File: src/rtl/iob_eth_tx_loader.sv
// Transmit frame loader: writes preamble, SFD, frame bytes and zero padding
// into the MII transmit buffer, then hands the buffer to the transmitter
// with a send/ready handshake. Oversize frames are drained and dropped.
//
// state     | meaning
// ----------+--------------------------------------------------------------
// IDLE      | waiting for the first valid byte of a frame
// PRE       | writing preamble bytes and the SFD
// PAYLOAD   | accepting frame bytes and writing them after the SFD
// DRAIN     | oversize frame: consuming remaining bytes without writing
// PAD       | writing zero bytes until the frame reaches the minimum length
// SEND      | buffer complete, waiting for the transmitter to be idle
// WAIT_ACK  | send issued, waiting for the transmitter to go busy
// WAIT_DONE | transmitter busy, buffer must stay untouched

module iob_eth_tx_loader #(
    parameter int BUF_AW       = 11,
    parameter int PREAMBLE_LEN = 7,
    parameter int MIN_LEN      = 60,
    parameter int MAX_LEN      = 1514
) (
    input  logic              clk_i,
    input  logic              arst_n_i,
    input  logic [7:0]        s_data_i,
    input  logic              s_valid_i,
    input  logic              s_last_i,
    output logic              s_ready_o,
    input  logic              crc_en_i,
    output logic [BUF_AW-1:0] buf_addr_o,
    output logic [7:0]        buf_data_o,
    output logic              buf_we_o,
    output logic              send_o,
    input  logic              ready_i,
    output logic [BUF_AW-1:0] nbytes_o,
    output logic              crc_en_o,
    output logic              busy_o,
    output logic              drop_o
);

    typedef enum logic [2:0] {
        IDLE,
        PRE,
        PAYLOAD,
        DRAIN,
        PAD,
        SEND,
        WAIT_ACK,
        WAIT_DONE
    } state_t;

    localparam logic [BUF_AW-1:0] ONE      = BUF_AW'(1);
    localparam logic [BUF_AW-1:0] SFD_ADDR = BUF_AW'(PREAMBLE_LEN);
    localparam logic [BUF_AW-1:0] PAY_BASE = BUF_AW'(PREAMBLE_LEN + 1);
    localparam logic [BUF_AW-1:0] MIN_L    = BUF_AW'(MIN_LEN);
    localparam logic [BUF_AW-1:0] MAX_L    = BUF_AW'(MAX_LEN);

    state_t             state_q, state_d;
    logic [BUF_AW-1:0]  len_q, len_d;
    logic               crc_lat_q, crc_lat_d;
    logic               ready_q, ready_d;
    logic               we_q, we_d;
    logic [BUF_AW-1:0]  addr_q, addr_d;
    logic [7:0]         data_q, data_d;
    logic               send_q, send_d;
    logic               drop_q, drop_d;
    logic [BUF_AW-1:0]  nbytes_q, nbytes_d;
    logic               crc_out_q, crc_out_d;
    logic               accept;

    // A beat is consumed only while the registered ready is high.
    assign accept = s_valid_i & ready_q;

    // Next-state, buffer write and handshake decode.
    always_comb begin
        state_d   = state_q;
        len_d     = len_q;
        crc_lat_d = crc_lat_q;
        we_d      = 1'b0;
        addr_d    = '0;
        data_d    = 8'h00;
        send_d    = 1'b0;
        drop_d    = 1'b0;
        nbytes_d  = nbytes_q;
        crc_out_d = crc_out_q;

        case (state_q)
            IDLE: begin
                if (s_valid_i) begin
                    crc_lat_d = crc_en_i;
                    len_d     = '0;
                    state_d   = PRE;
                end
            end
            PRE: begin
                // len doubles as the preamble address counter here
                we_d   = 1'b1;
                addr_d = len_q;
                if (len_q == SFD_ADDR) begin
                    data_d  = 8'hD5;
                    len_d   = '0;
                    state_d = PAYLOAD;
                end else begin
                    data_d = 8'h55;
                    len_d  = len_q + ONE;
                end
            end
            PAYLOAD: begin
                if (accept) begin
                    if (len_q == MAX_L) begin
                        // overflow beat is never written, so len cannot wrap
                        if (s_last_i) begin
                            drop_d  = 1'b1;
                            state_d = IDLE;
                        end else begin
                            state_d = DRAIN;
                        end
                    end else begin
                        we_d   = 1'b1;
                        addr_d = PAY_BASE + len_q;
                        data_d = s_data_i;
                        len_d  = len_q + ONE;
                        if (s_last_i) begin
                            if (len_d < MIN_L) begin
                                state_d = PAD;
                            end else begin
                                state_d   = SEND;
                                nbytes_d  = PAY_BASE + len_d;
                                crc_out_d = crc_lat_q;
                            end
                        end
                    end
                end
            end
            DRAIN: begin
                if (accept && s_last_i) begin
                    drop_d  = 1'b1;
                    state_d = IDLE;
                end
            end
            PAD: begin
                we_d   = 1'b1;
                addr_d = PAY_BASE + len_q;
                data_d = 8'h00;
                len_d  = len_q + ONE;
                if (len_d == MIN_L) begin
                    state_d   = SEND;
                    nbytes_d  = PAY_BASE + len_d;
                    crc_out_d = crc_lat_q;
                end
            end
            SEND: begin
                // the last write is already on the port, so send trails it
                if (ready_i) begin
                    send_d  = 1'b1;
                    state_d = WAIT_ACK;
                end
            end
            WAIT_ACK: begin
                if (!ready_i) begin
                    state_d = WAIT_DONE;
                end
            end
            WAIT_DONE: begin
                if (ready_i) begin
                    state_d = IDLE;
                end
            end
            default: begin
                state_d = IDLE;
            end
        endcase

        ready_d = (state_d == PAYLOAD) || (state_d == DRAIN);
    end

    // State, counters and all registered outputs.
    always_ff @(posedge clk_i or negedge arst_n_i) begin
        if (!arst_n_i) begin
            state_q   <= IDLE;
            len_q     <= '0;
            crc_lat_q <= 1'b0;
            ready_q   <= 1'b0;
            we_q      <= 1'b0;
            addr_q    <= '0;
            data_q    <= 8'h00;
            send_q    <= 1'b0;
            drop_q    <= 1'b0;
            nbytes_q  <= '0;
            crc_out_q <= 1'b0;
        end else begin
            state_q   <= state_d;
            len_q     <= len_d;
            crc_lat_q <= crc_lat_d;
            ready_q   <= ready_d;
            we_q      <= we_d;
            addr_q    <= addr_d;
            data_q    <= data_d;
            send_q    <= send_d;
            drop_q    <= drop_d;
            nbytes_q  <= nbytes_d;
            crc_out_q <= crc_out_d;
        end
    end

    assign s_ready_o  = ready_q;
    assign buf_we_o   = we_q;
    assign buf_addr_o = addr_q;
    assign buf_data_o = data_q;
    assign send_o     = send_q;
    assign drop_o     = drop_q;
    assign nbytes_o   = nbytes_q;
    assign crc_en_o   = crc_out_q;
    assign busy_o     = (state_q != IDLE);

endmodule
File: config.mk
export PLATFORM = ihp-sg13g2
export DESIGN_NAME = iob_eth_tx_loader
export DESIGN_NICKNAME = d
export VERILOG_FILES = /design/src/rtl/iob_eth_tx_loader.sv
export SDC_FILE = /design/constraint.sdc
export NUM_CORES = 1
export LEC_CHECK = 0
export ABC_AREA = 1
export BUFFER_PORTS_ARGS = -buffer_cell sg13g2_buf_2
export CORE_ASPECT_RATIO = 1.1
export CORE_MARGIN = 30
export CORE_UTILIZATION = 45
export CTS_BUF_LIST = sg13g2_buf_8
export DETAILED_ROUTE_END_ITERATION = 10
export GPL_ROUTABILITY_DRIVEN = 0
export GPL_TIMING_DRIVEN = 1
export PLACE_DENSITY = 0.76
export SYNTH_ARGS = -nofsm -noshare
export SYNTH_HDL_FRONTEND = slang
export SYNTH_SLANG_ARGS = --single-unit
File: constraint.sdc
create_clock -name clk_i -period 1.9 [get_ports clk_i]
set_input_delay 0.285 -clock clk_i [delete_from_list [all_inputs] [get_ports clk_i]]
set_output_delay 0.285 -clock clk_i [all_outputs]
set_load 0.02 [all_outputs]
==> flow_summary.yaml, run 1 <==
status:
  status: "finished, final reports clean"
min_path:
  hold_class: "input port to register"
  hp-start: "s_data_i[3]"
detailed_routing:
  drtAntennaViolNets: 0
  drt-pass1-iter-count: 4
  num_vias: 2194
  viasPerCell: 5.91
  drc_errors: 0
  avgRoutedWirePerCell_um: 25.4
  drt-total-wl_um: 9420
  first_iter_violations: 119
critical_path:
  crit_required_ns: 1.96
  cp-start-kind: "register"
  crit_type: "register to register"
  critical_path_arrival_ns: 1.76
  crit_start: "len_q[0]$_DFFE_PN0P_"
  cp-end-kind: "register"
  r2r-start: "len_q[0]$_DFFE_PN0P_"
  critPathMaxFanout: 8
global_route:
  grt_first_pass_wirelength_um: 14100
  antenna_found_initial: 0
  grt_start_max_net_pins: 9
  grt_pass1_vias: 2173
  grt_use_total_pct: 5.02
  grt_overflow: 0
yosys:
  yosys-mux-area-fraction_pct: 0.398
  synthFlopType: "dfrbpq_1"
  synth_compound_area_share_pct: 7.79
  ys_seq_area_share_pct: 53.7
  syn-num-nets: 306
  ys_types: 32
  yosys_warnings: 1
  syn_inst: 292
  synth_area_um2: 4560
  synthXorXnorAreaFrac_pct: 2.23
  avgSynthCellArea_um2: 15.6
  synthSimpleGateAreaFrac_pct: 29.7
  synth-seq-cells: 50
  synth_comb_area_leader: "simple AND/OR/NAND/NOR gates"
layout:
  final_nets: 381
  synthToLayoutAreaGrowth_pct: 16.7
  fin_cells: 371
  drive_gt1_share_pct: 22.4
  n_antenna_cell: 0
  n_fill_cell: 570
placed_design:
  io_buffers: 49
  preCtsSetupSlack_ns: 0.206
  dp.cells: 355
  dp_hpwl_um: 7460
floorplan:
  fp.dieArea_um2: 25800
  die_height_um: 166
  ioPinCount: 50
  core_um2: 9750
  taps: 0
  row_count: 27
  die_x_um: 156
  start_util_pct: 46.8
clock_network:
  cts_tree: "built"
  cts_buffer_depth: 2
  path_clk_slew_ns: 0.03
  cts_buffers: 9
  cts_sinks: 50
  cts_root_buf: "buf_8"
  clk_latency_ns: 0.18
  h-tree-depth: 3
timing:
  period_share_pct: 89.7
  skew_ns: 0.00356
  rsz0062_at_grt: "no"
  setup_viol: 0
  worst_slew_pin_slew_ns: 0.230
  fmaxAchievable_ghz: 0.587
  fanout_violations: 0
  post-route-min-period_ns: 1.70
  worst_slack_ns: 0.195
  hold_viol_final: 0
  holdWs_ns: 0.260
  relSlewSlack_pct: 90.8
  tns_ns: 0
  slew_viol_final: 0
power_and_ir_drop:
  ir_drop_v: 0.00790
  total_leakage_power_uw: 0.298
  p_per_area_nw_per_um2: 642
job:
  cap_violations: 0
==> placed cells by master, fill, tap and decap left out, types with 3 or more instances in the layout <==
cell and instances:
a21o_1 4, a21oi_1 4, and2_1 3, buf_1 19, buf_2 50, buf_8 9, dfrbpq_1 49, inv_1 33
inv_4 4, nand2_1 68, nand2_2 8, nand2b_1 3, nand3_1 30, nor2_1 24, nor2_2 4, nor2b_1 6
nor3_1 4, nor3_2 3, o21ai_1 24, xnor2_1 6
==> per-layer routing <==
layer | global-route usage [%] | vias to the layer above | wire length (um)
Metal5 | 0 | - | 0
Metal4 | 0.0538 | 0 | 287
Metal3 | 7.47 | 59 | 3830
Metal2 | 13.3 | 993 | 5300
Metal1 | - | 1142 | -
==> flip-flops by register name, indices dropped and copies added (netlist names) <==
register	cells
buf_addr_o	11
buf_data_o	8
buf_we_o	1
crc_en_o	1
crc_lat_q	1
drop_o	1
len_q	11
nbytes_o	11
s_ready_o	1
send_o	1
state_q	3
==> per-stage QoR <==
stage | total power, uW | instance area, um2 | utilization [%]
after detailed placement | 2800 | 5070 | 52.0
after global routing | 3580 | 5330 | 54.6
after CTS | 3430 | 5310 | 54.5
after floorplan | 2470 | 4560 | -
after global placement | 2780 | 5070 | 52.0
final | 3420 | 5330 | 54.6
==> power breakdown <==
part           switching (uW)  total [uW]  internal (uW)
Sequential                112        1860           1750
Combinational             630         935            305
Clock                     264         622            358
Total                    1010        3420           2410
==> cell type report <==
cell class	instances	area, um2	share of cell area (%)
Multi-Input combinational cell	204	1830	34.4
Sequential cell	50	2450	46.0
Timing Repair Buffer	69	591	11.1
Inverter	33	205	3.85
Clock buffer	9	212	3.99
Clock inverter	6	32.7	0.613
==> logic make-up (layout without fill, tap and decap cells) <==
family,after synthesis,in the layout
AOI/OAI and AO/OA,36,36
xor gates and xnor gates,7,7
muxes,1,1
DFF,50,50
buffers and inverters,38,117
and+or+nand+nor,160,160
==> Yosys cell counts (4+ instances only) <==
cell | n | area [um2]
nor2_2 | 4 | 43.5
nor3_1 | 4 | 36.3
a21oi_1 | 4 | 36.3
nand2_1 | 69 | 501
nor2b_1 | 6 | 54.4
inv_4 | 4 | 43.5
xnor2_1 | 6 | 87.1
inv_1 | 27 | 147
nand3_1 | 30 | 272
o21ai_1 | 24 | 218
nand2_2 | 7 | 76.2
dfrbpq_1 | 50 | 2450
nor2_1 | 24 | 174
a21o_1 | 4 | 50.8
==> what timing repair did <==
action                                  in CTS  in global routing
gates resized for setup                      0                  2
setup buffers                                0                  1
hold buffers                                 0                  0
endpoints found under the setup margin       0                  8
==> critical path: stages, from the launching register on <==
cell      delay (ns)
dfrbpq_1        0.27
nand2_2         0.12
nor2_2          0.16
nand3_1         0.16
nand2_2         0.11
nand2_1         0.07
nor2_1          0.11
nand3_1         0.09
nand2_1         0.07
nand2_2         0.10
nand2_2         0.08
buf_2           0.13
nand2_1         0.07
nand2_1         0.04
==> worst paths after layout <==
path | to | slack [ns] | cells after the start
max in group asynchronous | nbytes_o[10]$_DFFE_PN0P_ | 1.05 | 3
min | buf_data_o[3]$_DFF_PN0_ | 0.26 | 2
min in group asynchronous | len_q[6]$_DFFE_PN0P_ | 0.34 | 1
min reg2reg | nbytes_o[10]$_DFFE_PN0P_ | 0.28 | 2
max | nbytes_o[1]$_DFFE_PN0P_ | 0.20 | 13
max reg2reg | nbytes_o[1]$_DFFE_PN0P_ | 0.20 | 13
(Power assumes the default switching activity.)
==> inputs of run 2 (changes only) <==
- SETUP_SLACK_MARGIN: unset -> 0.3
==> run 2 against run 1 <==
Compared with the run above: final cell count up 8.6%; largest cell class unchanged; non-clock buffer count up 32; largest power group unchanged; design area up 6.4%.
==> flow_summary.yaml, run 2 (synthesized netlist as in run 1, its figures left out) <==
status:
  status: "finished, final reports clean"
placed_design:
  io_buffers: 49
  dp_hpwl_um: 7460
  dp.cells: 355
power_and_ir_drop:
  p_per_area_nw_per_um2: 626
  power_frac_clock_pct: 17.6
  p_sw_share_pct: 29.6
  pwr-share-seq_pct: 52.5
  total_leakage_power_uw: 0.284
  switchingPower_uw: 1050
  combPwrFrac_pct: 30.0
  p_int_uw: 2500
  ir_drop_v: 0.0116
clock_network:
  clk_latency_ns: 0.18
  path_clk_slew_ns: 0.03
  cts_root_buf: "buf_8"
  cts_buffer_depth: 2
  cts_sinks: 50
  cts_tree: "built"
  h-tree-depth: 3
  cts_buffers: 9
timing:
  fanout_violations: 0
  tns_ns: 0
  skew_ns: 0.00397
  rsz0062_at_grt: "no"
  holdWs_ns: 0.259
  hold_viol_final: 0
  post-route-min-period_ns: 1.53
  fmaxAchievable_ghz: 0.655
  worst_slew_pin_slew_ns: 0.229
  slew_viol_final: 0
  period_share_pct: 80.4
  relSlewSlack_pct: 90.9
  setup_viol: 0
critical_path:
  cp_slowest_stage_delay_ns: 0.24
  crit_required_ns: 1.96
  cp.depth: 13
  cp-start-kind: "register"
  crit_type: "register to register"
  reg2regPathDepth: 13
  crit_chain: "inv_2 > nor2_2 > buf_2 > nand2_1 > nand2_1 > nand2_1 > buf_1 > nor3_2 > nand3_1 > buf_1 > nor2b_1 > nand3_1 > nand2_1"
  path_common_cell: "nand2_1"
  reg2reg_to: "nbytes_o[9]$_DFFE_PN0P_"
  crit_family: "simple AND/OR/NAND/NOR gates"
  critical_path_arrival_ns: 1.59
  critPathMaxFanout: 5
  critPathBufInv: 4
  r2r-start: "len_q[2]$_DFFE_PN0P_"
  rrSetupSlack_ns: 0.37
  cp-end-kind: "register"
  cpMaxStageDelayCell: "dfrbpq_1"
global_route:
  grt_start_max_net_pins: 9
  grt_pass1_vias: 2196
  grt_overflow: 0
  antenna_found_initial: 0
  grt_first_pass_wirelength_um: 14200
  grt_use_total_pct: 5.05
layout:
  final_cell_mix: "nand2_1 (65), buf_2 (54), dfrbpq_1 (45), buf_1 (43), inv_1 (32)"
  drive_gt1_share_pct: 25.8
  multi_input_area_um2: 1870
  synthToLayoutAreaGrowth_pct: 24.2
  final_nets: 413
  n_antenna_cell: 0
  regArea_um2: 2460
  layout_commonest_cell: "nand2_1"
  n_fill_cell: 544
  fin_cells: 403
detailed_routing:
  drtAntennaViolNets: 0
  avgRoutedWirePerCell_um: 24.9
  drc_errors: 0
  num_vias: 2352
  drt-total-wl_um: 10100
  drt-pass1-iter-count: 4
  first_iter_violations: 138
  viasPerCell: 5.84
floorplan:
  start_util_pct: 46.8
  row_count: 27
  ioPinCount: 50
  core_um2: 9750
  taps: 0
  die_x_um: 156
  fp.dieArea_um2: 25800
  die_height_um: 166
min_path:
  hp-start: "s_data_i[3]"
  hold_class: "input port to register"
  holdPathStages: 2
  worst_hold_path.endpoint: "buf_data_o[3]$_DFF_PN0_"
job:
  cap_violations: 0
-- run 2: worst max path at each step --
stage                               from                       to  slack (ns)
finish              len_q[2]$_DFFE_PN0P_  nbytes_o[9]$_DFFE_PN0P_        0.37
global route        len_q[7]$_DFFE_PN0P_  nbytes_o[1]$_DFFE_PN0P_        0.25
CTS                 len_q[2]$_DFFE_PN0P_  nbytes_o[4]$_DFFE_PN0P_        0.31
detailed placement  len_q[3]$_DFFE_PN0P_  nbytes_o[6]$_DFFE_PN0P_        0.21
global placement    len_q[3]$_DFFE_PN0P_  nbytes_o[3]$_DFFE_PN0P_        0.21
floorplan           len_q[3]$_DFFE_PN0P_  nbytes_o[0]$_DFFE_PN0P_        0.52
-- run 2: final cells by class --
type	instances	area share, %
Clock buffer	9	3.75
Clock inverter	6	0.576
Inverter	33	3.65
Multi-Input combinational cell	204	33.0
Sequential cell	50	43.4
Timing Repair Buffer	101	15.7
-- run 2: repair_timing --
action,4_1_cts,5_1_grt
setup endpoints to repair,8,19
hold buffers,0,0
pin swaps,3,14
setup buffers,5,28
gates resized for setup,5,17
-- run 2: worst register-to-register path: stages, from the launching register on --
cell and delay [ns]:
dfrbpq_1 0.24, inv_2 0.07, nor2_2 0.11, buf_2 0.13, nand2_1 0.06, nand2_1 0.04, nand2_1 0.07, buf_1 0.12
nor3_2 0.15, nand3_1 0.14, buf_1 0.09, nor2b_1 0.08, nand3_1 0.05, nand2_1 0.05
-- run 2: routing by layer --
metal / part of all wire [%] / GRT usage (%) / wire length, um / up-vias
Metal1: - / - / - / 1206
Metal2: 55 / 13.4 / 5580 / 1072
Metal3: 40 / 7.50 / 4030 / 74
Metal4: 4.4 / 0.0538 / 444 / 0
Metal5: 0 / 0 / 0 / -
-- run 2: power by group through the flow --
stage / sequential (uW) / combinational (uW) / clock [uW]
after floorplan: 1910 / 560 / 0
after global placement: 1870 / 908 / 0
after detailed placement: 1870 / 926 / 0
after CTS: 1860 / 940 / 639
after global routing: 1870 / 1160 / 674
final: 1860 / 1060 / 623
-- run 2: per-stage QoR --
stage	util (%)	setup WS (ns)	instance area (um2)	power, uW
global placement	52.0	0.212	5070	2780
global route	58.1	0.249	5670	3710
detailed placement	52.0	0.206	5070	2800
finish	58.1	0.373	5670	3550
floorplan	-	0.524	4560	2470
CTS	55.0	0.306	5360	3440
==> inputs of run 3 (changes only) <==
- ABC_AREA: 1 -> 0
- PLACE_DENSITY: 0.76 -> 0.78
- clock period: 1.9 -> 1.4 ns (I/O delays scaled with it)
==> run 3 against run 2 <==
Compared with the run above: combinational power is 96% lower; fmax is 15% higher; total power is 23% lower; worst hold slack worse by 0.069 ns; clock power is 35% higher; global-route usage is 0.46 points higher; non-clock buffer count is 34 higher; die area is 1.7% higher; highest routed layer unchanged; clock skew is 0.00092 ns higher.
==> flow_summary.yaml, run 3 <==
floorplan:
  ioPinCount: 50
  core_um2: 10300
  row_count: 28
  fp.dieArea_um2: 26300
  taps: 0
  die_height_um: 167
  start_util_pct: 45.7
  die_x_um: 157
status:
  status: "finished, final reports clean"
clock_network:
  cts_tree: "built"
  cts_buffers: 9
  path_clk_slew_ns: 0.03
  cts_root_buf: "buf_8"
  h-tree-depth: 3
  postCtsHoldBufs: 0
  clk_latency_ns: 0.17
  cts_sinks: 50
  cts_buffer_depth: 2
detailed_routing:
  top_layer: "Metal4"
  drt-total-wl_um: 11800
  first_iter_violations: 282
  drt-pass1-iter-count: 4
  metal4_length_um: 1220
  dr_wl_metal3_um: 4190
  viasPerCell: 6.41
  drtAntennaViolNets: 0
  drc_errors: 0
  metal2Wirelength_um: 6420
  avgRoutedWirePerCell_um: 29.4
  num_vias: 2576
yosys:
  synth.top_cells.by_count: "dfrbpq_1 (50), o21ai_1 (23), nand2_1 (22), a21oi_1 (21), nor2_1 (18)"
  syn_inst: 269
  synth_area_um2: 4690
  synthFlopType: "dfrbpq_1"
  syn-num-nets: 283
  synthTopCellsByArea: "dfrbpq_1 (52%), mux2_1 (5.8%), o21ai_1 (4.5%)"
  synth.top_cell.area_share_pct: 52.2
  yosys_warnings: 1
  synth_top_area_cell: "dfrbpq_1"
  ys_seq_area_share_pct: 52.2
  avgSynthCellArea_um2: 17.4
  synth.most_common_cell: "dfrbpq_1"
  ys_types: 30
  synth-seq-cells: 50
placed_design:
  dp_hpwl_um: 7520
  io_buffers: 49
  place_area_um2: 5170
  dp.cells: 335
timing:
  holdWs_ns: 0.189
  period_share_pct: 94.7
  relSlewSlack_pct: 90.5
  rsz0062_at_grt: "yes"
  fmaxAchievable_ghz: 0.754
  fanout_violations: 0
  worst_slew_pin_slew_ns: 0.239
  setup_viol: 0
  hold_viol_final: 0
  skew_ns: 0.00489
  slew_viol_final: 0
  post-route-min-period_ns: 1.33
job:
  cap_violations: 0
global_route:
  grt_first_pass_wirelength_um: 16100
  grt_start_max_net_pins: 9
  grt_overflow: 0
  antenna_found_initial: 0
  grt_pass1_vias: 2377
  grt_use_total_pct: 5.52
power_and_ir_drop:
  p_int_uw: 2360
  combPwrFrac_pct: 1.5
  p_sw_share_pct: 13.9
  ir_drop_v: 0.00688
  pwr-share-seq_pct: 67.8
  power_frac_clock_pct: 30.7
  total_leakage_power_uw: 0.308
  switchingPower_uw: 380
  p_per_area_nw_per_um2: 445
layout:
  n_antenna_cell: 0
  final_cell_mix: "buf_1 (64), buf_2 (57), dfrbpq_1 (39), o21ai_1 (23), nand2_1 (19)"
  synthToLayoutAreaGrowth_pct: 31.0
  fin_cells: 402
  drive_gt1_share_pct: 32.3
  n_fill_cell: 496
  layout_commonest_cell: "buf_1"
  final_area_um2: 6140
  final_nets: 412
critical_path:
  r2r-start: "len_q[5]$_DFFE_PN0P_"
  crit_required_ns: 1.45
  rrSetupSlack_ns: 0.07
  critPathMaxFanout: 5
  setup.worst_path.end: "len_q[10]$_DFFE_PN0P_"
  crit_type: "register to register"
  crit_start: "len_q[5]$_DFFE_PN0P_"
  reg2regPathDepth: 10
  cp-start-kind: "register"
  critical_path_arrival_ns: 1.37
  cp-end-kind: "register"
  reg2reg_to: "len_q[10]$_DFFE_PN0P_"
min_path:
  hold_class: "input port to register"
-- run 3: cell type report --
| class | count | area (um2) | share of cell area [%] |
|---|---|---|---|
| timing repair buffer | 135 | 1270 | 20.6 |
| inverter | 13 | 72.6 | 1.18 |
| clock inverter | 6 | 32.7 | 0.532 |
| sequential | 50 | 2470 | 40.2 |
| multi-input combinational | 189 | 2090 | 34.0 |
| clock buffer | 9 | 212 | 3.46 |
-- run 3: worst min-delay path by stage --
stage | start | end | slack, ns | cells after the start
after floorplan | len_q[1]$_DFFE_PN0P_ | len_q[1]$_DFFE_PN0P_ | 0.29 | 1
after global placement | len_q[1]$_DFFE_PN0P_ | len_q[1]$_DFFE_PN0P_ | 0.31 | 1
after detailed placement | nbytes_o[2]$_DFFE_PN0P_ | nbytes_o[2]$_DFFE_PN0P_ | 0.31 | 1
after CTS | s_data_i[1] | buf_data_o[1]$_DFF_PN0_ | 0.18 | 2
after global routing | s_data_i[1] | buf_data_o[1]$_DFF_PN0_ | 0.17 | 2
final | s_data_i[1] | buf_data_o[1]$_DFF_PN0_ | 0.19 | 2
-- run 3: logic make-up (layout without fill, tap and decap cells) --
| logic type | Yosys count | count (layout) | synth area share [%] |
|---|---|---|---|
| xor gates and xnor gates | 9 | 9 | 2.79 |
| DFF | 50 | 50 | 52.2 |
| buffers and inverters | 30 | 163 | 6.81 |
| muxes | 15 | 15 | 5.81 |
| and+or+nand+nor | 104 | 104 | 19.5 |
| AOI/OAI and AO/OA | 61 | 61 | 12.8 |
-- run 3: critical path, cell delays in order (launching register included) --
cell      delay, ns
dfrbpq_2       0.21
nand3_1        0.19
nor3_2         0.15
buf_1          0.09
buf_1          0.07
buf_1          0.07
buf_1          0.08
buf_1          0.09
buf_2          0.09
nand2b_1       0.09
a21oi_2        0.07
-- run 3: power groups by stage --
stage,combinational (uW),sequential [uW],clock [uW]
floorplan,2.23,1870,0
global placement,37.9,1870,0
detailed placement,39.2,1870,0
CTS,40.1,1850,855
global route,44.2,1850,895
finish,40.8,1850,840
-- run 3: per-layer routing --
metal	vias to the layer above	GRT usage (%)
Metal2	1180	15.7
Metal4	0	0.118
Metal1	1225	-
Metal3	171	7.10
Metal5	-	0
-- run 3: timing repair --
action,in CTS,in global routing
pin swaps,22,22
setup buffers,36,16
setup endpoints to repair,44,45
gates cloned,0,0
gates resized for setup,45,21
-- run 3: per-stage QoR --
stage          power [uW]  setup WS, ns  TNS (ns)  utilization (%)
3_5_place_dp         1910        0.0816         0             50.4
2_1_floorplan        1870         0.183         0                -
6_report             2740        0.0739         0             59.8
3_3_place_gp         1910        0.0951         0             50.4
5_1_grt              2790      -0.00131  -0.00191             59.8
4_1_cts              2750         0.217         0             57.4
